This design was run with a modified .lib file in place of the original IHP SG13G2 PDK's. Gate delays, capacitances and power were changed (see the excerpt below), so these are not the results of the original IHP SG13G2. The PDK's .lef, .gds and wire RC files are unchanged.

## config.mk

```make
export PLATFORM = ihp-sg13g2
export DESIGN_NAME = mem_arbiter
export DESIGN_NICKNAME = d
export VERILOG_FILES = /design/src/rtl/mem_ctrl_pkg.sv /design/src/rtl/rr_arb2.sv /design/src/rtl/mem_arbiter.sv
export SDC_FILE = /design/constraint.sdc
export NUM_CORES = 1
export LEC_CHECK = 0
export BUFFER_PORTS_ARGS = -buffer_cell sg13g2_buf_2
export CORE_MARGIN = 25
export CORE_UTILIZATION = 25
export CTS_CLUSTER_SIZE = 8
export DETAILED_ROUTE_END_ITERATION = 6
export GPL_TIMING_DRIVEN = 0
export LIB_FILES = /design/modified/sg13g2_stdcell_typ_1p20V_25C.lib
export PLACE_DENSITY = 0.45
export SYNTH_ARGS = -nofsm -noshare
export SYNTH_HDL_FRONTEND = slang
export SYNTH_HIERARCHICAL = 1
export SYNTH_SLANG_ARGS = --single-unit
```

## constraint.sdc

```tcl
create_clock -name clk -period 1.6 [get_ports clk]
set_input_delay 0.24 -clock clk [delete_from_list [all_inputs] [get_ports clk]]
set_output_delay 0.24 -clock clk [all_outputs]
set_load 0.03 [all_outputs]
```

## src/rtl/mem_ctrl_pkg.sv

```systemverilog
// Shared definitions for the memory arbiter: access codes, controller states,
// default memory size and the request legality checks.
package mem_ctrl_pkg;

    localparam int unsigned DEPTH_DEFAULT = 64;

    localparam logic [1:0] MEM_NONE = 2'b00;
    localparam logic [1:0] MEM_BYTE = 2'b01;
    localparam logic [1:0] MEM_WORD = 2'b11;

    typedef enum logic [1:0] {
        IDLE    = 2'b00,
        ISSUE   = 2'b01,
        CAPTURE = 2'b10,
        RESP    = 2'b11
    } state_t;

    // A data request must carry exactly one non-reserved code and stay inside memory.
    function automatic logic data_illegal(input logic [1:0]  rd,
                                          input logic [1:0]  wr,
                                          input logic [31:0] addr,
                                          input int unsigned depth);
        logic [1:0] code;
        logic       bad;
        code = (rd != MEM_NONE) ? rd : wr;
        bad  = 1'b0;
        if ((rd != MEM_NONE) == (wr != MEM_NONE)) bad = 1'b1;
        if ((rd == 2'b10) || (wr == 2'b10))       bad = 1'b1;
        if ((code == MEM_BYTE) && (addr > 32'(depth - 1))) bad = 1'b1;
        if ((code == MEM_WORD) && (addr > 32'(depth - 4))) bad = 1'b1;
        return bad;
    endfunction

    function automatic logic fetch_illegal(input logic [31:0] addr,
                                           input int unsigned depth);
        return (addr > 32'(depth - 4)) || (addr[1:0] != 2'b00);
    endfunction

endpackage

```

## src/rtl/rr_arb2.sv

```systemverilog
// Two-way round-robin arbiter. Index 0 is the fetch port, index 1 the data port;
// the last-grant register resets to fetch so data wins the first tie.
module rr_arb2 (
    input  logic       clk,
    input  logic       reset,
    input  logic [1:0] req_i,
    input  logic       en_i,
    output logic [1:0] gnt_o
);

    logic last_data_q;
    logic last_data_d;
    logic [1:0] gnt;

    always_comb begin
        gnt = 2'b00;
        if (en_i) begin
            if (req_i == 2'b11) begin
                gnt = last_data_q ? 2'b01 : 2'b10;
            end else begin
                gnt = req_i;
            end
        end
        last_data_d = last_data_q;
        if (gnt != 2'b00) begin
            last_data_d = gnt[1];
        end
    end

    always_ff @(posedge clk) begin
        if (reset) begin
            last_data_q <= 1'b0;
        end else begin
            last_data_q <= last_data_d;
        end
    end

    assign gnt_o = gnt;

endmodule

```

## src/rtl/mem_arbiter.sv

```systemverilog
// Shares one single-ported byte memory between a fetch port and a data port.
// Handshake: a port raises req with its fields held until a one-cycle ready pulse; err qualifies ready.
module mem_arbiter
    import mem_ctrl_pkg::*;
#(
    parameter int unsigned DEPTH = DEPTH_DEFAULT
) (
    input  logic        clk,
    input  logic        reset,
    input  logic        if_req,
    input  logic [31:0] if_addr,
    output logic        if_ready,
    output logic [31:0] if_rdata,
    output logic        if_err,
    input  logic        d_req,
    input  logic [1:0]  d_mem_read,
    input  logic [1:0]  d_mem_write,
    input  logic [31:0] d_addr,
    input  logic [31:0] d_wdata,
    output logic        d_ready,
    output logic        d_err,
    output logic [31:0] d_rdata,
    output logic [1:0]  mem_read,
    output logic [1:0]  mem_write,
    output logic [31:0] address,
    output logic [31:0] word_in,
    input  logic [31:0] word_out,
    output state_t      dbg_state
);

    state_t      state_q, state_d;
    logic        gnt_data_q, gnt_data_d;
    logic [1:0]  rd_q, rd_d;
    logic [1:0]  wr_q, wr_d;
    logic [31:0] addr_q, addr_d;
    logic [31:0] wdata_q, wdata_d;
    logic        err_q, err_d;
    logic [31:0] if_rdata_q, if_rdata_d;
    logic [31:0] d_rdata_q, d_rdata_d;
    logic [1:0]  gnt;
    logic        d_bad;
    logic        if_bad;

    rr_arb2 u_arb (
        .clk   (clk),
        .reset (reset),
        .req_i ({d_req, if_req}),
        .en_i  (state_q == IDLE),
        .gnt_o (gnt)
    );

    assign d_bad  = data_illegal(d_mem_read, d_mem_write, d_addr, DEPTH);
    assign if_bad = fetch_illegal(if_addr, DEPTH);

    always_comb begin
        state_d    = state_q;
        gnt_data_d = gnt_data_q;
        rd_d       = rd_q;
        wr_d       = wr_q;
        addr_d     = addr_q;
        wdata_d    = wdata_q;
        err_d      = err_q;
        if_rdata_d = if_rdata_q;
        d_rdata_d  = d_rdata_q;
        case (state_q)
            IDLE: begin
                if (gnt[1]) begin
                    gnt_data_d = 1'b1;
                    rd_d       = d_mem_read;
                    wr_d       = d_mem_write;
                    addr_d     = d_addr;
                    wdata_d    = d_wdata;
                    err_d      = d_bad;
                    state_d    = d_bad ? RESP : ISSUE;
                end else if (gnt[0]) begin
                    gnt_data_d = 1'b0;
                    rd_d       = MEM_WORD;
                    wr_d       = MEM_NONE;
                    addr_d     = if_addr;
                    wdata_d    = 32'h0;
                    err_d      = if_bad;
                    state_d    = if_bad ? RESP : ISSUE;
                end
            end
            ISSUE: begin
                state_d = (rd_q != MEM_NONE) ? CAPTURE : RESP;
            end
            CAPTURE: begin
                // Byte loads keep only the low lane, zero-extended.
                if (gnt_data_q) begin
                    d_rdata_d = (rd_q == MEM_BYTE) ? {24'h0, word_out[7:0]} : word_out;
                end else begin
                    if_rdata_d = word_out;
                end
                state_d = RESP;
            end
            RESP: begin
                state_d = IDLE;
            end
            default: begin
                state_d = IDLE;
            end
        endcase
    end

    always_ff @(posedge clk) begin
        if (reset) begin
            state_q    <= IDLE;
            gnt_data_q <= 1'b0;
            rd_q       <= MEM_NONE;
            wr_q       <= MEM_NONE;
            addr_q     <= 32'h0;
            wdata_q    <= 32'h0;
            err_q      <= 1'b0;
            if_rdata_q <= 32'h0;
            d_rdata_q  <= 32'h0;
        end else begin
            state_q    <= state_d;
            gnt_data_q <= gnt_data_d;
            rd_q       <= rd_d;
            wr_q       <= wr_d;
            addr_q     <= addr_d;
            wdata_q    <= wdata_d;
            err_q      <= err_d;
            if_rdata_q <= if_rdata_d;
            d_rdata_q  <= d_rdata_d;
        end
    end

    // The memory bus is quiet outside ISSUE, so it only ever sees legal, granted accesses.
    always_comb begin
        mem_read  = MEM_NONE;
        mem_write = MEM_NONE;
        address   = 32'h0;
        word_in   = 32'h0;
        if (state_q == ISSUE) begin
            mem_read  = rd_q;
            mem_write = wr_q;
            address   = addr_q;
            word_in   = wdata_q;
        end
    end

    assign if_ready  = (state_q == RESP) && !gnt_data_q;
    assign d_ready   = (state_q == RESP) && gnt_data_q;
    assign if_err    = if_ready && err_q;
    assign d_err     = d_ready && err_q;
    assign if_rdata  = if_rdata_q;
    assign d_rdata   = d_rdata_q;
    assign dbg_state = state_q;

endmodule

```

## ihp-sg13g2_excerpts/config.mk

```make
# Some lines of ihp-sg13g2/config.mk
# A value set with ?= is a default, which the design's own settings replace.
export DONT_USE_CELLS += \
sg13g2_lgcp_1 \
sg13g2_sighold \
sg13g2_slgcp_1 \
sg13g2_dfrbp_2
export CORE_MARGIN ?= 17.5
export PLACE_DENSITY ?= 0.65
export MIN_ROUTING_LAYER    ?= Metal2
export MAX_ROUTING_LAYER    ?= Metal5
```

## ihp-sg13g2_excerpts/tech.lef

```lef
# Some lines of ihp-sg13g2/lef/sg13g2_tech.lef
LAYER Metal1
  TYPE ROUTING ;
  DIRECTION HORIZONTAL ;
  PITCH 0.42 ;
  WIDTH 0.16 ;
END Metal1
LAYER Metal2
  TYPE ROUTING ;
  DIRECTION VERTICAL ;
  PITCH 0.48 ;
  WIDTH 0.20 ;
END Metal2
LAYER Metal3
  TYPE ROUTING ;
  DIRECTION HORIZONTAL ;
  PITCH 0.42 ;
  WIDTH 0.20 ;
END Metal3
LAYER Metal4
  TYPE ROUTING ;
  DIRECTION VERTICAL ;
  PITCH 0.48 ;
  WIDTH 0.20 ;
END Metal4
LAYER Metal5
  TYPE ROUTING ;
  DIRECTION HORIZONTAL ;
  PITCH 0.42 ;
  WIDTH 0.20 ;
END Metal5
# Some lines of ihp-sg13g2/lef/sg13g2_stdcell.lef
SITE CoreSite
  CLASS CORE ;
  SIZE 0.48 BY 3.78 ;
END CoreSite
```

## ihp-sg13g2_excerpts/setRC.tcl

```tcl
# Some lines of ihp-sg13g2/setRC.tcl
# Resistance in kohm and capacitance in pF, per um of wire. Final timing uses extracted values instead.
set_layer_rc -layer Metal2 -resistance 2.53519E-03 -capacitance 1.69121E-04
set_layer_rc -layer Metal3 -resistance 1.54329E-03 -capacitance 1.82832E-04
set_layer_rc -layer Metal4 -resistance 6.31424E-04 -capacitance 1.66454E-04
set_layer_rc -layer Metal5 -resistance 6.84051E-04 -capacitance 8.57431E-05
set_wire_rc -signal -resistance 2.07259E-03 -capacitance 1.73072E-04
set_wire_rc -clock -resistance 2.48603E-03 -capacitance 1.44812E-04
```

## ihp-sg13g2_excerpts/modified/cells.lib

```liberty
/* modified .lib (not the original values) */
/* An excerpt, not the whole library; the values are the modified ones that the flow read. It holds,
   for a selection of cell families, the type with the most total area after synthesis of the first
   run. It also covers part of the worst setup path after layout of the first run. Delay tables are
   given for some arcs of that path, cut to the rows and columns near its slews and loads. The other
   tables are samples, cut to their first index points. Other cells, attributes and tables are
   omitted. */
/* /design/modified/sg13g2_stdcell_typ_1p20V_25C.lib (modified) */
library (sg13g2_stdcell_typ_1p20V_25C) {
  delay_model : table_lookup;
  capacitive_load_unit (1,pf);
  leakage_power_unit : "1pW";
  time_unit : "1ns";
  voltage_unit : "1V";
  nom_voltage : 1.2;
  power_lut_template (POWER_7x7ds1) {
    variable_1 : input_transition_time;
    variable_2 : total_output_net_capacitance;
  }
  lu_table_template (TIMING_DELAY_7x7ds1) {
    variable_1 : input_net_transition;
    variable_2 : total_output_net_capacitance;
  }
  power_lut_template (passive_POWER_7x1ds1) {
    variable_1 : input_transition_time;
  }
  cell (sg13g2_a21oi_1) {
    area : 9.072;
    cell_leakage_power : 279.324;
    pin (Y) {
      direction : "output";
      function : "!((A1*A2)+B1)";
      timing () {
        related_pin : "A1";
        timing_sense : negative_unate;
        timing_type : combinational;
        cell_rise (TIMING_DELAY_7x7ds1) {
          index_1 ("0.0186, 0.0966");
          index_2 ("0.001, 0.0234");
          values ( \
            "0.0497248, 0.189425", \
            "0.0770067, 0.223832" \
          );
        }
      }
      internal_power () {
        related_pin : "B1";
        rise_power (POWER_7x7ds1) {
          index_1 ("0.0186, 0.0966");
          index_2 ("0.001, 0.0234, 0.039");
          values ( \
            "0.00218273, 0.00261823, 0.00257806", \
            "0.00212488, 0.00237601, 0.00242276" \
          );
        }
      }
    }
    pin (A1) {
      direction : "input";
      capacitance : 0.00310434;
      rise_capacitance : 0.0030755;
      fall_capacitance : 0.00313318;
    }
    pin (A2) {
      direction : "input";
      capacitance : 0.00314097;
      rise_capacitance : 0.00318869;
      fall_capacitance : 0.00309325;
    }
    pin (B1) {
      direction : "input";
      capacitance : 0.00296464;
      rise_capacitance : 0.00303726;
      fall_capacitance : 0.00289202;
    }
  }
  cell (sg13g2_and2_1) {
    area : 9.072;
    cell_leakage_power : 172.013;
    pin (X) {
      direction : "output";
      function : "(A*B)";
      timing () {
        related_pin : "B";
        timing_sense : positive_unate;
        timing_type : combinational;
        cell_rise (TIMING_DELAY_7x7ds1) {
          index_1 ("0.0186, 0.0966");
          index_2 ("0.001, 0.0234");
          values ( \
            "0.0744076, 0.146692", \
            "0.106871, 0.179985" \
          );
        }
      }
    }
    pin (A) {
      direction : "input";
      capacitance : 0.00302565;
      rise_capacitance : 0.0030278;
      fall_capacitance : 0.00302348;
    }
    pin (B) {
      direction : "input";
      capacitance : 0.00301798;
      rise_capacitance : 0.0030815;
      fall_capacitance : 0.00295446;
    }
  }
  cell (sg13g2_buf_16) {
    area : 45.36;
    pin (X) {
      direction : "output";
      function : "A";
      timing () {
        related_pin : "A";
        timing_sense : positive_unate;
        timing_type : combinational;
        cell_rise (TIMING_DELAY_7x7ds1) {
          index_1 ("0.0186, 0.0966");
          index_2 ("0.001, 0.3744");
          values ( \
            "0.0766784, 0.178021", \
            "0.128246, 0.231223" \
          );
        }
      }
    }
    pin (A) {
      direction : "input";
      capacitance : 0.0213124;
      rise_capacitance : 0.0216697;
      fall_capacitance : 0.020955;
    }
  }
  cell (sg13g2_buf_8) {
    area : 23.5872;
    cell_leakage_power : 1039.04;
    pin (X) {
      direction : "output";
      function : "A";
      timing () {
        related_pin : "A";
        timing_sense : positive_unate;
        timing_type : combinational;
        cell_rise (TIMING_DELAY_7x7ds1) {
          index_1 ("0.0186, 0.0966");
          index_2 ("0.001, 0.1872");
          values ( \
            "0.0765424, 0.176334", \
            "0.12834, 0.229742" \
          );
        }
      }
    }
    pin (A) {
      direction : "input";
      capacitance : 0.0107072;
      rise_capacitance : 0.0108861;
      fall_capacitance : 0.0105284;
    }
  }
  cell (sg13g2_dfrbpq_1) {
    area : 48.9888;
    cell_leakage_power : 1235.45;
    pin (Q) {
      direction : "output";
      function : "IQ";
    }
    pin (CLK) {
      direction : "input";
      capacitance : 0.00288047;
      rise_capacitance : 0.00308812;
      fall_capacitance : 0.0026382;
      internal_power () {
        rise_power (passive_POWER_7x1ds1) {
          index_1 ("0.0186, 0.0966");
          values ( \
            "0.0119305, 0.0115133" \
          );
        }
      }
    }
    pin (D) {
      direction : "input";
      capacitance : 0.0014764;
      rise_capacitance : 0.00146591;
      fall_capacitance : 0.00148691;
    }
    pin (RESET_B) {
      direction : "input";
      capacitance : 0.00529013;
      rise_capacitance : 0.00530045;
      fall_capacitance : 0.00528152;
    }
    ff (IQ,IQN) {
      clear : "RESET_B'";
      clocked_on : "CLK";
      next_state : "D";
    }
  }
  cell (sg13g2_dfrbpq_2) {
    area : 50.8032;
    pin (Q) {
      direction : "output";
      function : "IQ";
      timing () {
        related_pin : "CLK";
        timing_sense : non_unate;
        timing_type : rising_edge;
        cell_rise (TIMING_DELAY_7x7ds1) {
          index_1 ("0.0186, 0.0966");
          index_2 ("0.001, 0.0468, 0.078");
          values ( \
            "0.291413, 0.416286, 0.492079", \
            "0.356749, 0.481606, 0.557341" \
          );
        }
      }
    }
    pin (CLK) {
      direction : "input";
      capacitance : 0.00289022;
      rise_capacitance : 0.00309823;
      fall_capacitance : 0.00264754;
    }
    pin (D) {
      direction : "input";
      capacitance : 0.00148021;
      rise_capacitance : 0.00146986;
      fall_capacitance : 0.00149057;
    }
    pin (RESET_B) {
      direction : "input";
      capacitance : 0.00533595;
      rise_capacitance : 0.00534672;
      fall_capacitance : 0.00532697;
    }
    ff (IQ,IQN) {
      clear : "RESET_B'";
      clocked_on : "CLK";
      next_state : "D";
    }
  }
  cell (sg13g2_inv_1) {
    area : 5.4432;
    cell_leakage_power : 85.6844;
    pin (Y) {
      direction : "output";
      function : "!(A)";
      timing () {
        related_pin : "A";
        timing_sense : negative_unate;
        timing_type : combinational;
        cell_rise (TIMING_DELAY_7x7ds1) {
          index_1 ("0.0186, 0.0966, 0.174");
          index_2 ("0.001, 0.0234");
          values ( \
            "0.0230325, 0.0950845", \
            "0.0446134, 0.142664", \
            "0.0553944, 0.180354" \
          );
        }
      }
    }
    pin (A) {
      direction : "input";
      capacitance : 0.00349829;
      rise_capacitance : 0.00356142;
      fall_capacitance : 0.00343517;
    }
  }
  cell (sg13g2_nand2_1) {
    area : 7.2576;
    cell_leakage_power : 127.556;
    pin (Y) {
      direction : "output";
      function : "!(A*B)";
      timing () {
        related_pin : "A";
        timing_sense : negative_unate;
        timing_type : combinational;
        cell_rise (TIMING_DELAY_7x7ds1) {
          index_1 ("0.0186, 0.0966, 0.174");
          index_2 ("0.001, 0.0234");
          values ( \
            "0.0293062, 0.11205", \
            "0.0563802, 0.167072", \
            "0.0698913, 0.210667" \
          );
        }
      }
    }
    pin (A) {
      direction : "input";
      capacitance : 0.00314566;
      rise_capacitance : 0.00319113;
      fall_capacitance : 0.0031002;
    }
    pin (B) {
      direction : "input";
      capacitance : 0.00324615;
      rise_capacitance : 0.00337467;
      fall_capacitance : 0.00311762;
    }
  }
  cell (sg13g2_nor2_1) {
    area : 7.2576;
    cell_leakage_power : 124.385;
    pin (Y) {
      direction : "output";
      function : "!(A+B)";
      internal_power () {
        related_pin : "B";
        rise_power (POWER_7x7ds1) {
          index_1 ("0.0186, 0.0966, 0.174");
          index_2 ("0.001, 0.0234, 0.039");
          values ( \
            "0.00197527, 0.00234472, 0.00234694", \
            "0.0019015, 0.00212074, 0.00215215", \
            "0.00203776, 0.00210118, 0.00211801" \
          );
        }
      }
    }
    pin (A) {
      direction : "input";
      capacitance : 0.00264539;
      rise_capacitance : 0.0026206;
      fall_capacitance : 0.00267019;
    }
    pin (B) {
      direction : "input";
      capacitance : 0.00253958;
      rise_capacitance : 0.00260371;
      fall_capacitance : 0.00247545;
    }
  }
  cell (sg13g2_nor2b_2) {
    area : 12.7008;
    pin (Y) {
      direction : "output";
      function : "!(A+!B_N)";
      timing () {
        related_pin : "B_N";
        timing_sense : positive_unate;
        timing_type : combinational;
        cell_rise (TIMING_DELAY_7x7ds1) {
          index_1 ("0.0186, 0.0966");
          index_2 ("0.001, 0.0468, 0.078");
          values ( \
            "0.0762006, 0.207563, 0.294667", \
            "0.113086, 0.244563, 0.331944" \
          );
        }
      }
    }
    pin (A) {
      direction : "input";
      capacitance : 0.00493434;
      rise_capacitance : 0.00507034;
      fall_capacitance : 0.00479834;
    }
    pin (B_N) {
      direction : "input";
      capacitance : 0.00233201;
      rise_capacitance : 0.00237077;
      fall_capacitance : 0.00229325;
    }
  }
  cell (sg13g2_o21ai_1) {
    area : 9.072;
    cell_leakage_power : 208.956;
    pin (Y) {
      direction : "output";
      function : "!((A1+A2)*B1)";
      timing () {
        related_pin : "A1";
        timing_sense : negative_unate;
        timing_type : combinational;
        cell_rise (TIMING_DELAY_7x7ds1) {
          index_1 ("0.0186, 0.0966");
          index_2 ("0.001, 0.0234, 0.039");
          values ( \
            "0.108283, 0.362276, 0.536194", \
            "0.154464, 0.414772, 0.589149" \
          );
        }
      }
    }
    pin (A1) {
      direction : "input";
      capacitance : 0.00289953;
      rise_capacitance : 0.00297919;
      fall_capacitance : 0.00281987;
    }
    pin (A2) {
      direction : "input";
      capacitance : 0.00287292;
      rise_capacitance : 0.00303368;
      fall_capacitance : 0.00271215;
    }
    pin (B1) {
      direction : "input";
      capacitance : 0.00276028;
      rise_capacitance : 0.00283767;
      fall_capacitance : 0.00268289;
    }
  }
  cell (sg13g2_or4_1) {
    area : 14.5152;
    cell_leakage_power : 261.87;
    pin (X) {
      direction : "output";
      function : "(A+B+C+D)";
      timing () {
        related_pin : "A";
        timing_sense : positive_unate;
        timing_type : combinational;
        cell_rise (TIMING_DELAY_7x7ds1) {
          index_1 ("0.0186, 0.0966");
          index_2 ("0.001, 0.0234");
          values ( \
            "0.102676, 0.20853", \
            "0.168158, 0.273779" \
          );
        }
      }
    }
    pin (A) {
      direction : "input";
      capacitance : 0.00227731;
      rise_capacitance : 0.0022889;
      fall_capacitance : 0.00226572;
    }
    pin (B) {
      direction : "input";
      capacitance : 0.00219749;
      rise_capacitance : 0.00222838;
      fall_capacitance : 0.00216661;
    }
    pin (C) {
      direction : "input";
      capacitance : 0.00216866;
      rise_capacitance : 0.00221353;
      fall_capacitance : 0.00212381;
    }
    pin (D) {
      direction : "input";
      capacitance : 0.00209642;
      rise_capacitance : 0.00218818;
      fall_capacitance : 0.00200465;
    }
  }
  cell (sg13g2_tiehi) {
    area : 7.2576;
    cell_leakage_power : 73.1633;
    pin (L_HI) {
      direction : "output";
      function : "1";
    }
  }
}
```

Results with the modified .lib:
== The excerpt's cells in the synthesized netlist of the first run ==
Instances and area
  dfrbpq_1: count 137, area 6711.5 um^2
  a21oi_1: count 133, area 1206.6 um^2
  nor2_1: count 110, area 798.3 um^2
  nand2_1: count 108, area 783.8 um^2
  and2_1: count 69, area 626.0 um^2
  buf_8: count 23, area 542.5 um^2
  buf_16: count 1, area 45.4 um^2
  inv_1: count 8, area 43.5 um^2
  o21ai_1: count 4, area 36.3 um^2
  or4_1: count 2, area 29.0 um^2
  tiehi: count 2, area 14.5 um^2
  other types (19): count 169, area 1649.8 um^2
  total: count 766, area 12487.2 um^2

== Cell delays on the worst setup path of the routed design of the first run ==
With extracted wires. A load is pins plus wire; the timer also models wire resistance, so a delay can differ from the table's value at that load.
Launch
  path type: register to output
  launch clock arrival: 0.5789 ns
Arcs
  dfrbpq_2: timing arc CLK to Q, transitions rise to rise, wire delay to the input 0.0000 ns, input slew 0.0337 ns, load capacitance 0.0154 pF, cell delay 0.3434 ns, arrival at the output 0.9222 ns
  buf_8: timing arc A to X, transitions rise to rise, wire delay to the input 0.0000 ns, input slew 0.0771 ns, load capacitance 0.0107 pF, cell delay 0.1207 ns, arrival at the output 1.0430 ns
  nor2b_2: timing arc B_N to Y, transitions rise to rise, wire delay to the input 0.0001 ns, input slew 0.0298 ns, load capacitance 0.0134 pF, cell delay 0.1170 ns, arrival at the output 1.1601 ns
  buf_8: timing arc A to X, transitions rise to rise, wire delay to the input 0.0002 ns, input slew 0.0832 ns, load capacitance 0.0610 pF, cell delay 0.1514 ns, arrival at the output 1.3116 ns
  buf_16: timing arc A to X, transitions rise to rise, wire delay to the input 0.0012 ns, input slew 0.0605 ns, load capacitance 0.0270 pF, cell delay 0.1114 ns, arrival at the output 1.4243 ns
  buf_16: timing arc A to X, transitions rise to rise, wire delay to the input 0.0004 ns, input slew 0.0308 ns, load capacitance 0.0505 pF, cell delay 0.0978 ns, arrival at the output 1.5225 ns
  buf_16: timing arc A to X, transitions rise to rise, wire delay to the input 0.0017 ns, input slew 0.0361 ns, load capacitance 0.0344 pF, cell delay 0.0973 ns, arrival at the output 1.6215 ns
  buf_16: timing arc A to X, transitions rise to rise, wire delay to the input 0.0004 ns, input slew 0.0315 ns, load capacitance 0.0422 pF, cell delay 0.0963 ns, arrival at the output 1.7182 ns
  and2_1: timing arc B to X, transitions rise to rise, wire delay to the input 0.0003 ns, input slew 0.0336 ns, load capacitance 0.0117 pF, cell delay 0.1153 ns, arrival at the output 1.8338 ns
  buf_8: timing arc A to X, transitions rise to rise, wire delay to the input 0.0001 ns, input slew 0.0664 ns, load capacitance 0.0474 pF, cell delay 0.1327 ns, arrival at the output 1.9666 ns
At the end point
  data arrival time: 1.9684 ns
  required time: 1.3600 ns
  slack: -0.6084 ns

Results with the modified .lib:
==> run summary, run 1 <==
## Run status
- **result of the run** complete, but fails checks
- **violations in the final reports** fanout limit, setup timing

## Setup path
- **buffers plus inverters on the worst setup path** 7
- **worst endpoint required time** 1.36 ns
- **maximum fanout along the worst path** 8
- **kind of end point of the critical path** output port
- **critical path's largest stage delay** 0.34 ns
- **path type of the worst setup path** register to output port
- **ordered cell list for the critical path** buf_8, nor2b_2, buf_8, buf_16, buf_16, buf_16, buf_16, and2_1, buf_8
- **critical path startpoint category** register
- **cell seen most often among critical-path stages** buf_16
- **kind of cell adding the most delay to the critical path** buffers and inverters
- **Slowest cell on crit path** dfrbpq_2
- **worst endpoint data arrival time** 1.97 ns

## STA
- **number of max-fanout violations in the final report** 1
- **number of hold-slack violations in the final timing report** 0
- **post-route fraction of the period consumed by the critical path** 1.38
- **final setup margin** -0.608 ns
- **setup repair after global routing missed its margin** true
- **highest achievable clock rate** 453 MHz
- **final-report setup violation count** 201
- **Final Slew Violations** 0
- **Slew @ Worst Pin** 0.290 ns
- **worst setup skew after layout** 0.0211 ns
- **sum of negative setup slack** -80.25 ns
- **slew margin rel.** 0.884
- **min cycle time layout** 2.21 ns

## Cells and area
- **total non-filler cell area in the finished layout** 0.0234 mm2
- **area growth from synthesis to layout** 87.2%
- **Inserted Diodes** 0
- **fill cell instance count of the final layout** 2840
- **Final #Nets** 1583
- **Non-Filler Instances** 1455
- **area of the multi-input gates** 0.00508 mm2
- **Sequential cell area** 0.00672 mm2
- **final core occ** 0.479
- **proportion of layout cells with a drive suffix above 1** 0.361

## Routing
- **vias** 7323
- **First-pass DRT Iterations** 4
- **Routed Wire Length** 43500 um
- **count of nets left with antenna violations after detail routing** 0
- **remaining design rule violation count** 0
- **average via count per standard cell** 5.03
- **post-detailed-route wirelength per cell** 29.9 um
- **DR iter-0 viols** 366

## GRT
- **largest net degree at the start of global routing** 17
- **wire length of the first global-routing pass** 62300 um
- **Overall Global Routing Usage** 0.0762
- **remaining global-route overflow** 0
- **number of global-route vias before repair** 8112
- **number of antenna violations at the first check in global routing** 0

## Synth
- **main flop type after synthesis** dfrbpq_1
- **portion of synthesized cell area occupied by the leading cell type** 0.537
- **leading cell type by number of instances after synthesis** dfrbpq_1
- **number of warnings printed during yosys synthesis** 4
- **Avg Synthesized Cell Area** 16.3 um2
- **number of cells produced by synthesis** 766
- **post-synth top area cell** dfrbpq_1
- **cell types occupying the most area after synthesis** dfrbpq_1 54%, a21oi_1 9.7%, nor2_1 6.4%
- **leading post-synthesis cells by instance count** 137 x dfrbpq_1, 133 x a21oi_1, 110 x nor2_1
- **register area share after synthesis** 0.537
- **post-synthesis instance area** 0.0125 mm2
- **number of distinct library cells after synthesis** 30
- **flip-flop and latch count after synthesis** 137

## Clocking
- **Worst-Skew Late Latency** 0.60 ns
- **clk buf depth** 3
- **number of clock buffers inserted by TritonCTS** 49
- **clk slew on worst S/H paths** 0.04 ns
- **number of H-tree branching levels** 5
- **Sink Count** 137
- **root cell of the clock tree** buf_8
- **TritonCTS clock tree** done

## Power
- **Peak supply drop** 0.0146 V
- **Total Power Consumption** 17.4 mW
- **Power per Cell Area** 744 mW/mm2
- **static leakage power** 2490 nW

## Placed design
- **Placed Cells incl. Taps** 1233
- **final weighted congestion of routability-driven global placement** 0.565
- **detailed placer's ending HPWL** 33700 um
- **post-detailed-placement cell area** 0.0164 mm2
- **number of port buffers** 273

## Floorplan
- **floorplan die area** 0.0748 mm2
- **num rows** 58
- **I/O pin total** 274
- **vertical extent of the die** 274 um
- **floorplan core area** 0.0488 mm2
- **initial cell density of the core** 0.256
- **tap cells** 0
- **x dimension of the die** 274 um

## Job
- **reported max-cap violation count** 0

## Worst hold path
- **path class of the lowest-slack min-delay path** primary input to register

==> cell usage in the layout, fill, tap and decap left out, types with 10 or more instances in the layout <==
cell / count
a21oi_1: 120
a21oi_2: 15
a22oi_1: 34
and2_1: 57
and2_2: 12
buf_1: 53
buf_16: 53
buf_2: 221
buf_4: 23
buf_8: 145
dfrbpq_1: 134
dlygate4sd3_1: 122
nand2_1: 103
nand3_1: 27
nor2_1: 72
nor2_2: 40
nor2b_1: 32
nor4_1: 10
tiehi: 137
==> per-stage QoR <==
stage,setup WS (ns),hold WS [ns]
2_1_floorplan,-0.169,0.323
3_3_place_gp,-0.341,0.446
3_5_place_dp,-1.31,0.455
4_1_cts,-0.645,0.000696
5_1_grt,-0.710,0.00912
6_report,-0.608,0.0163
==> flip-flops by register name, summed over array words and instances (netlist names) <==
| name | cells |
|---|---|
| rd_q | 2 |
| if_rdata | 32 |
| gnt_data_q | 1 |
| addr_q | 32 |
| wdata_q | 32 |
| err_q | 1 |
| u_arb/last_data_q | 1 |
| d_rdata | 32 |
| dbg_state | 2 |
| wr_q | 2 |
==> power breakdown <==
| group | switching [mW] | internal (mW) |
|---|---|---|
| sequential | 0.243 | 5.93 |
| combinational | 2.70 | 3.83 |
| clock | 1.47 | 3.23 |
| total | 4.42 | 13.0 |
==> worst paths after layout <==
kind / startpoint / end / slack (ns) / cells past startpoint
max: dbg_state[0]$_SDFFE_PP0P_ / mem_read[0] / -0.61 / 9
min reg2reg: addr_q[1]$_SDFFE_PP0P_ / addr_q[1]$_SDFFE_PP0P_ / 0.47 / 2
min: d_addr[2] / addr_q[2]$_SDFFE_PP0P_ / 0.02 / 5
max reg2reg: dbg_state[0]$_SDFFE_PP0P_ / rd_q[1]$_SDFFE_PP0P_ / -0.59 / 14
==> routing by layer <==
| layer | up-vias | wire length [um] | GRT usage |
|---|---|---|---|
| Metal5 | - | 0 | 0 |
| Metal4 | 0 | 601 | 0.00145 |
| Metal3 | 91 | 20800 | 0.132 |
| Metal2 | 3325 | 22100 | 0.176 |
| Metal1 | 3907 | - | - |
==> cell type report <==
type | instances | area share
buffer | 58 | 0.0564
clock buffer | 59 | 0.0675
inverter | 8 | 0.00186
multi-input combinational | 556 | 0.217
sequential | 137 | 0.287
tie | 137 | 0.0425
timing repair buffer | 500 | 0.327
==> worst register-to-register path, delay by kind of cell (launching register included) <==
kind / cells / stage delay (ns)
AND/OR/NAND/NOR: 4 / 0.39
AO/OA/AOI/OAI: 2 / 0.23
flip-flops: 1 / 0.34
buffers and inverters: 8 / 0.99
==> cells by family (layout without fill, tap and decap cells) <==
group                  Yosys count  in the layout  synth area share
AOI/OAI and AO/OA              176            176             0.135
buffers and inverters           71            625            0.0772
DFF                            137            137             0.537
other                            2            137           0.00116
and+or+nand+nor                380            380             0.249
==> timing repair <==
action,CTS,global route
pin swaps,75,5
hold endpoints to repair,131,0
gates resized for setup,357,46
endpoints found under the setup margin,203,206
setup buffers,43,10
hold buffers,122,0
Power figures use the tool's default switching activity.
==> inputs of run 2 (changes only) <==
--- a/config.mk
+++ b/config.mk
@@ -7,12 +7,12 @@
 export LEC_CHECK = 0
 export BUFFER_PORTS_ARGS = -buffer_cell sg13g2_buf_2
 export CORE_MARGIN = 25
-export CORE_UTILIZATION = 25
+export CORE_UTILIZATION = 46
 export CTS_CLUSTER_SIZE = 8
 export DETAILED_ROUTE_END_ITERATION = 6
 export GPL_TIMING_DRIVEN = 0
 export LIB_FILES = /design/modified/sg13g2_stdcell_typ_1p20V_25C.lib
-export PLACE_DENSITY = 0.45
+export PLACE_DENSITY = 0.76
 export SYNTH_ARGS = -nofsm -noshare
 export SYNTH_HDL_FRONTEND = slang
 export SYNTH_HIERARCHICAL = 1
Results with the modified .lib:
==> run 2 against run 1 <==
Compared with the run above:
- the flow still finishes with violations (fanout limit, setup timing)
- critical path depth grew 7
- core utilization is 42 points higher
- non-clock buffer count fell by 8
- flip-flop and latch count did not move
- die area is 38% lower
- routed wire length increased by 39%
- maximum frequency fell by 10%
- via count up 32%
- largest cell class unchanged
==> run summary, run 2 (synthesis gave the netlist of run 1 again) <==
## Setup path
- **maximum fanout along the worst path** 8
- **buffers plus inverters on the worst setup path** 9
- **Slowest cell on crit path** dfrbpq_2
- **worst endpoint required time** 1.96 ns
- **worst endpoint data arrival time** 2.82 ns
- **kind of cell adding the most delay to the critical path** buffers and inverters
- **cells on worst reg2reg path** 16
- **RR Endpoint** wdata_q[16]$_SDFFE_PP0P_
- **reg-to-reg slack, setup** -0.86 ns
- **path type of the worst setup path** register to register
- **critical path startpoint category** register
- **critical path's largest stage delay** 0.37 ns
- **reg-to-reg critical path startpoint** dbg_state[0]$_SDFFE_PP0P_
- **kind of end point of the critical path** register
- **ordered cell list for the critical path** buf_8, buf_8, nor2_2, nand2_2, a21oi_2, buf_8, nor2_2, nand2b_2, buf_8, buf_16, buf_16, buf_16, buf_16, buf_1, a22oi_1, nor2_1

## Clocking
- **clk slew on worst S/H paths** 0.04 ns
- **root cell of the clock tree** buf_8
- **number of clock buffers inserted by TritonCTS** 49
- **Worst-Skew Late Latency** 0.60 ns
- **clk buf depth** 3
- **TritonCTS clock tree** done
- **Sink Count** 137
- **number of H-tree branching levels** 5

## Routing
- **count of nets left with antenna violations after detail routing** 0
- **vias** 9632
- **post-detailed-route wirelength per cell** 41.9 um
- **Routed Wire Length** 60600 um
- **First-pass DRT Iterations** 5
- **average via count per standard cell** 6.66
- **remaining design rule violation count** 0
- **DR iter-0 viols** 1171

## GRT
- **Overall Global Routing Usage** 0.148
- **number of antenna violations at the first check in global routing** 0
- **remaining global-route overflow** 0
- **number of global-route vias before repair** 8981
- **wire length of the first global-routing pass** 74600 um
- **largest net degree at the start of global routing** 17

## STA
- **highest achievable clock rate** 407 MHz
- **post-route fraction of the period consumed by the critical path** 1.54
- **final setup margin** -0.860 ns
- **worst setup skew after layout** 0.0100 ns
- **final-report setup violation count** 210
- **min cycle time layout** 2.46 ns
- **number of hold-slack violations in the final timing report** 0
- **Slew @ Worst Pin** 0.393 ns
- **Final Slew Violations** 0
- **slew margin rel.** 0.843
- **number of max-fanout violations in the final report** 1
- **setup repair after global routing missed its margin** true

## Floorplan
- **floorplan core area** 0.0267 mm2
- **num rows** 43
- **I/O pin total** 274
- **x dimension of the die** 215 um
- **initial cell density of the core** 0.468
- **vertical extent of the die** 215 um
- **tap cells** 0
- **floorplan die area** 0.0461 mm2

## Cells and area
- **area of the multi-input gates** 0.00540 mm2
- **area growth from synthesis to layout** 92.0%
- **Inserted Diodes** 0
- **Non-Filler Instances** 1447
- **Final #Nets** 1575
- **leading cell type in the layout, fill and taps excluded** buf_2
- **final core occ** 0.899
- **most frequent cells in the layout** 214 x buf_2, 154 x buf_8, 137 x tiehi
- **proportion of layout cells with a drive suffix above 1** 0.431
- **Sequential cell area** 0.00672 mm2
- **fill cell instance count of the final layout** 554

## Placed design
- **number of port buffers** 273
- **Placed Cells incl. Taps** 1233
- **detailed placer's ending HPWL** 29600 um
- **final weighted congestion of routability-driven global placement** 0.596

## Power
- **Total Power Consumption** 18.9 mW
- **clock share of power** 0.255
- **proportion of power drawn by flip-flops and latches** 0.333
- **combinational cell fraction of total power** 0.413
- **Power per Cell Area** 787 mW/mm2
- **internal power summed over all cells** 13.5 mW
- **Peak supply drop** 0.0296 V
- **static leakage power** 863 nW
- **switching share of power** 0.286
- **net load switching power** 5.40 mW

## Worst hold path
- **Hold Crit Depth** 5
- **Min-Delay Startpoint** d_addr[12]
- **destination of the worst hold path** addr_q[12]$_SDFFE_PP0P_
- **path class of the lowest-slack min-delay path** primary input to register

## Run status
- **result of the run** complete, but fails checks
- **violations in the final reports** fanout limit, setup timing

## Job
- **reported max-cap violation count** 0

-- run 2: changes by cell type in the layout (fill, tap and decap cells not counted), moves of 6 or more --
| cell | previous run | this run |
|---|---|---|
| and2_1 | 57 | 28 |
| and2_2 | 12 | 41 |
| a21oi_1 | 120 | 92 |
| a21oi_2 | 15 | 43 |
| dlygate4sd3_1 | 122 | 98 |
| nor2_1 | 72 | 48 |
| nor2_2 | 40 | 64 |
| buf_16 | 53 | 65 |
| buf_8 | 145 | 154 |
| buf_1 | 53 | 61 |
| nand2_1 | 103 | 95 |
| nand2_2 | 7 | 15 |
| buf_2 | 221 | 214 |
| buf_4 | 23 | 17 |
-- run 2: power by group through the flow --
stage | clock network, mW | registers [mW] | logic (mW)
CTS | 4.65 | 6.16 | 6.32
floorplan | 0 | 6.37 | 2.04
global route | 4.93 | 6.30 | 8.01
detailed placement | 0 | 6.21 | 3.48
finish | 4.80 | 6.28 | 7.79
global placement | 0 | 6.20 | 3.17
-- run 2: stage by stage --
stage	instance area (um2)	hold WS [ns]	TNS (ns)	setup slack, ns
after floorplan	13500	0.323	-10.03	-0.169
after global placement	16000	0.448	-15.93	-0.245
after detailed placement	16400	0.454	-108.97	-1.28
after CTS	22900	0.000283	-79.41	-0.613
after global routing	24000	0.0286	-136.95	-0.972
final	24000	0.0542	-122.00	-0.860
-- run 2: metal layers --
metal | vias up | track usage | routed length, um
Metal5 | - | 0 | 144
Metal1 | 3906 | - | -
Metal4 | 30 | 0.0380 | 10100
Metal2 | 4693 | 0.383 | 27800
Metal3 | 1003 | 0.197 | 22500
-- run 2: worst max-delay path by stage --
stage	from	end	slack, ns	depth (start not counted)
after detailed placement	dbg_state[0]$_SDFFE_PP0P_	addr_q[27]$_SDFFE_PP0P_	-1.28	14
after global routing	dbg_state[0]$_SDFFE_PP0P_	wdata_q[16]$_SDFFE_PP0P_	-0.97	16
final	dbg_state[0]$_SDFFE_PP0P_	wdata_q[16]$_SDFFE_PP0P_	-0.86	16
after CTS	dbg_state[0]$_SDFFE_PP0P_	word_in[20]	-0.61	8
after floorplan	dbg_state[0]$_SDFFE_PP0P_	rd_q[1]$_SDFFE_PP0P_	-0.17	10
after global placement	dbg_state[0]$_SDFFE_PP0P_	addr_q[21]$_SDFFE_PP0P_	-0.25	12
-- run 2: layout make-up --
type,count,area share
Timing Repair Buffer,493,0.325
Clock buffer,59,0.0658
Multi-Input combinational cell,556,0.225
Tie cell,137,0.0415
Sequential cell,137,0.280
Buffer,57,0.0601
Inverter,8,0.00204
-- run 2: worst reg2reg max path, stage by stage, from the launching register on --
cell and delay, ns:
dfrbpq_2 0.37, buf_8 0.15, buf_8 0.10, nor2_2 0.09
nand2_2 0.09, a21oi_2 0.10, buf_8 0.14, nor2_2 0.04
nand2b_2 0.16, buf_8 0.15, buf_16 0.11, buf_16 0.13
buf_16 0.13, buf_16 0.11, buf_1 0.11, a22oi_1 0.15
nor2_1 0.09
-- run 2: timing repair --
action | CTS | global route
endpoints found under the hold margin | 124 | 0
hold buffers | 98 | 0
pin swaps | 61 | 19
endpoints found under the setup margin | 198 | 209
gates resized for setup | 372 | 157
setup buffers | 43 | 22
==> inputs of run 3 (changes only) <==
--- a/config.mk
+++ b/config.mk
@@ -13,6 +13,7 @@
 export GPL_TIMING_DRIVEN = 0
 export LIB_FILES = /design/modified/sg13g2_stdcell_typ_1p20V_25C.lib
 export PLACE_DENSITY = 0.76
+export SETUP_SLACK_MARGIN = 0.5
 export SYNTH_ARGS = -nofsm -noshare
 export SYNTH_HDL_FRONTEND = slang
 export SYNTH_HIERARCHICAL = 1
Results with the modified .lib:
==> run 3 against run 2 <==
Compared with the run above:
- the run still ends with fanout limit, setup timing unresolved
- cell count rose by 0.76%
- design area rose by 0.97%
- routed wire length rose by 3.2%
- sequential share of layout area barely moved
- sequential power rose by 0.6%
- clock-buffer cell count did not move
- first-iteration DRC count rose by 17%
- register-to-register slack got worse by 0.02 ns
- total power fell by 1.3%
- clock skew barely moved
- die area did not move
- critical path type unchanged
- largest power group unchanged
==> run summary, run 3 (synthesis gave the netlist of run 1 again) <==
## Run status
- **result of the run** complete, but fails checks
- **violations in the final reports** fanout limit, setup timing

## Placed design
- **post-detailed-placement cell area** 0.0165 mm2
- **number of port buffers** 273
- **final weighted congestion of routability-driven global placement** 0.598
- **detailed placer's ending HPWL** 29900 um
- **Placed Cells incl. Taps** 1233

## STA
- **Final Slew Violations** 0
- **final-report setup violation count** 209
- **Slew @ Worst Pin** 0.426 ns
- **number of max-fanout violations in the final report** 1
- **setup repair after global routing missed its margin** true
- **number of hold-slack violations in the final timing report** 0
- **post-route fraction of the period consumed by the critical path** 1.55
- **worst setup skew after layout** 0.0103 ns
- **min cycle time layout** 2.48 ns
- **final setup margin** -0.878 ns
- **highest achievable clock rate** 404 MHz
- **slew margin rel.** 0.830

## Floorplan
- **vertical extent of the die** 215 um
- **I/O pin total** 274
- **initial cell density of the core** 0.468
- **floorplan die area** 0.0461 mm2
- **x dimension of the die** 215 um
- **num rows** 43
- **floorplan core area** 0.0267 mm2
- **tap cells** 0

## Worst hold path
- **Hold Crit Depth** 5
- **path class of the lowest-slack min-delay path** primary input to register

## GRT
- **Overall Global Routing Usage** 0.144
- **largest net degree at the start of global routing** 17
- **remaining global-route overflow** 0
- **wire length of the first global-routing pass** 72300 um
- **number of antenna violations at the first check in global routing** 0
- **number of global-route vias before repair** 8665

## Setup path
- **worst endpoint required time** 1.86 ns
- **path type of the worst setup path** register to register
- **maximum fanout along the worst path** 8
- **kind of end point of the critical path** register
- **cells on worst reg2reg path** 14
- **worst endpoint data arrival time** 2.74 ns
- **critical path startpoint category** register

## Cells and area
- **proportion of layout cells with a drive suffix above 1** 0.445
- **leading cell type in the layout, fill and taps excluded** buf_8
- **fill cell instance count of the final layout** 526
- **Final #Nets** 1586
- **Inserted Diodes** 0
- **final core occ** 0.907
- **Non-Filler Instances** 1458
- **most frequent cells in the layout** 192 x buf_8, 179 x buf_2, 137 x tiehi
- **area of the multi-input gates** 0.00539 mm2
- **Sequential cell area** 0.00677 mm2
- **area growth from synthesis to layout** 93.8%
- **total non-filler cell area in the finished layout** 0.0242 mm2

## Routing
- **remaining design rule violation count** 0
- **count of nets left with antenna violations after detail routing** 0
- **average via count per standard cell** 6.77
- **DR iter-0 viols** 1367
- **post-detailed-route wirelength per cell** 42.9 um
- **Routed Wire Length** 62500 um
- **First-pass DRT Iterations** 5
- **vias** 9870

## Clocking
- **number of clock buffers inserted by TritonCTS** 49
- **root cell of the clock tree** buf_8
- **number of H-tree branching levels** 5
- **Sink Count** 137
- **clk buf depth** 3
- **TritonCTS clock tree** done
- **clk slew on worst S/H paths** 0.05 ns
- **Worst-Skew Late Latency** 0.59 ns

## Power
- **Peak supply drop** 0.0235 V
- **static leakage power** 865 nW
- **Power per Cell Area** 769 mW/mm2

## Job
- **reported max-cap violation count** 0

==> run 3: changes by cell type in the layout (fill, tap and decap cells not counted), moves of 23 or more <==
cell / delta
buf_8: +38
dfrbpq_2: +30
dfrbpq_1: -30
and2_1: -23
and2_2: +23
buf_2: -35
==> run 3: metrics by stage <==
step	power (mW)	setup TNS (ns)	hold WS [ns]	setup WS (ns)
global route	19.0	-130.46	0.0252	-0.994
detailed placement	9.80	-99.35	0.454	-1.22
floorplan	8.52	-10.03	0.323	-0.169
global placement	9.50	-16.10	0.446	-0.265
finish	18.6	-115.07	0.0510	-0.878
CTS	16.7	-77.95	0.000145	-0.607
==> run 3: critical path, stage by stage, from the launching register on <==
cell	delay [ns]
dfrbpq_2	0.35
buf_8	0.14
buf_8	0.10
nor2_2	0.10
nand2_2	0.10
a21oi_2	0.12
buf_8	0.16
nor2_2	0.05
nand2b_2	0.15
buf_8	0.15
buf_16	0.11
buf_16	0.14
buf_16	0.13
buf_16	0.10
a221oi_1	0.25
==> run 3: timing repair <==
action | 4_1_cts | 5_1_grt
hold buffers | 108 | 0
gates cloned | 0 | 0
resized for setup | 338 | 199
setup buffers | 27 | 31
pin swaps | 54 | 34
setup endpoints to repair | 274 | 275
endpoints found under the hold margin | 127 | 0
==> run 3: metal layers <==
metal,wire [um],up-vias,share of wire,GRT usage
Metal1,-,3927,-,-
Metal2,29500,4813,0.47,0.387
Metal3,22500,1103,0.36,0.193
Metal5,154,-,0.0025,0
Metal4,10400,27,0.17,0.0208
==> run 3: worst paths after layout <==
path / from / to / slack (ns)
hold reg to reg: if_rdata[21]$_SDFFE_PP0P_ / if_rdata[21]$_SDFFE_PP0P_ / 0.49
setup reg to reg: dbg_state[0]$_SDFFE_PP0P_ / rd_q[0]$_SDFFE_PP0P_ / -0.88
hold / removal: d_addr[6] / addr_q[6]$_SDFFE_PP0P_ / 0.05
setup / recovery: dbg_state[0]$_SDFFE_PP0P_ / rd_q[0]$_SDFFE_PP0P_ / -0.88
==> run 3: final cells by class <==
class | instances | area share
repair buffers | 498 | 0.326
flip-flops and latches | 137 | 0.280
multi-input cells | 556 | 0.223
clock buffers | 59 | 0.0652
plain buffers | 63 | 0.0631
tie cells | 137 | 0.0411
inverters | 8 | 0.00180
==> run 3: power breakdown <==
part	internal, mW	switching [mW]
sequential	5.95	0.372
combinational	4.03	3.43
clock	3.23	1.61
total	13.2	5.42
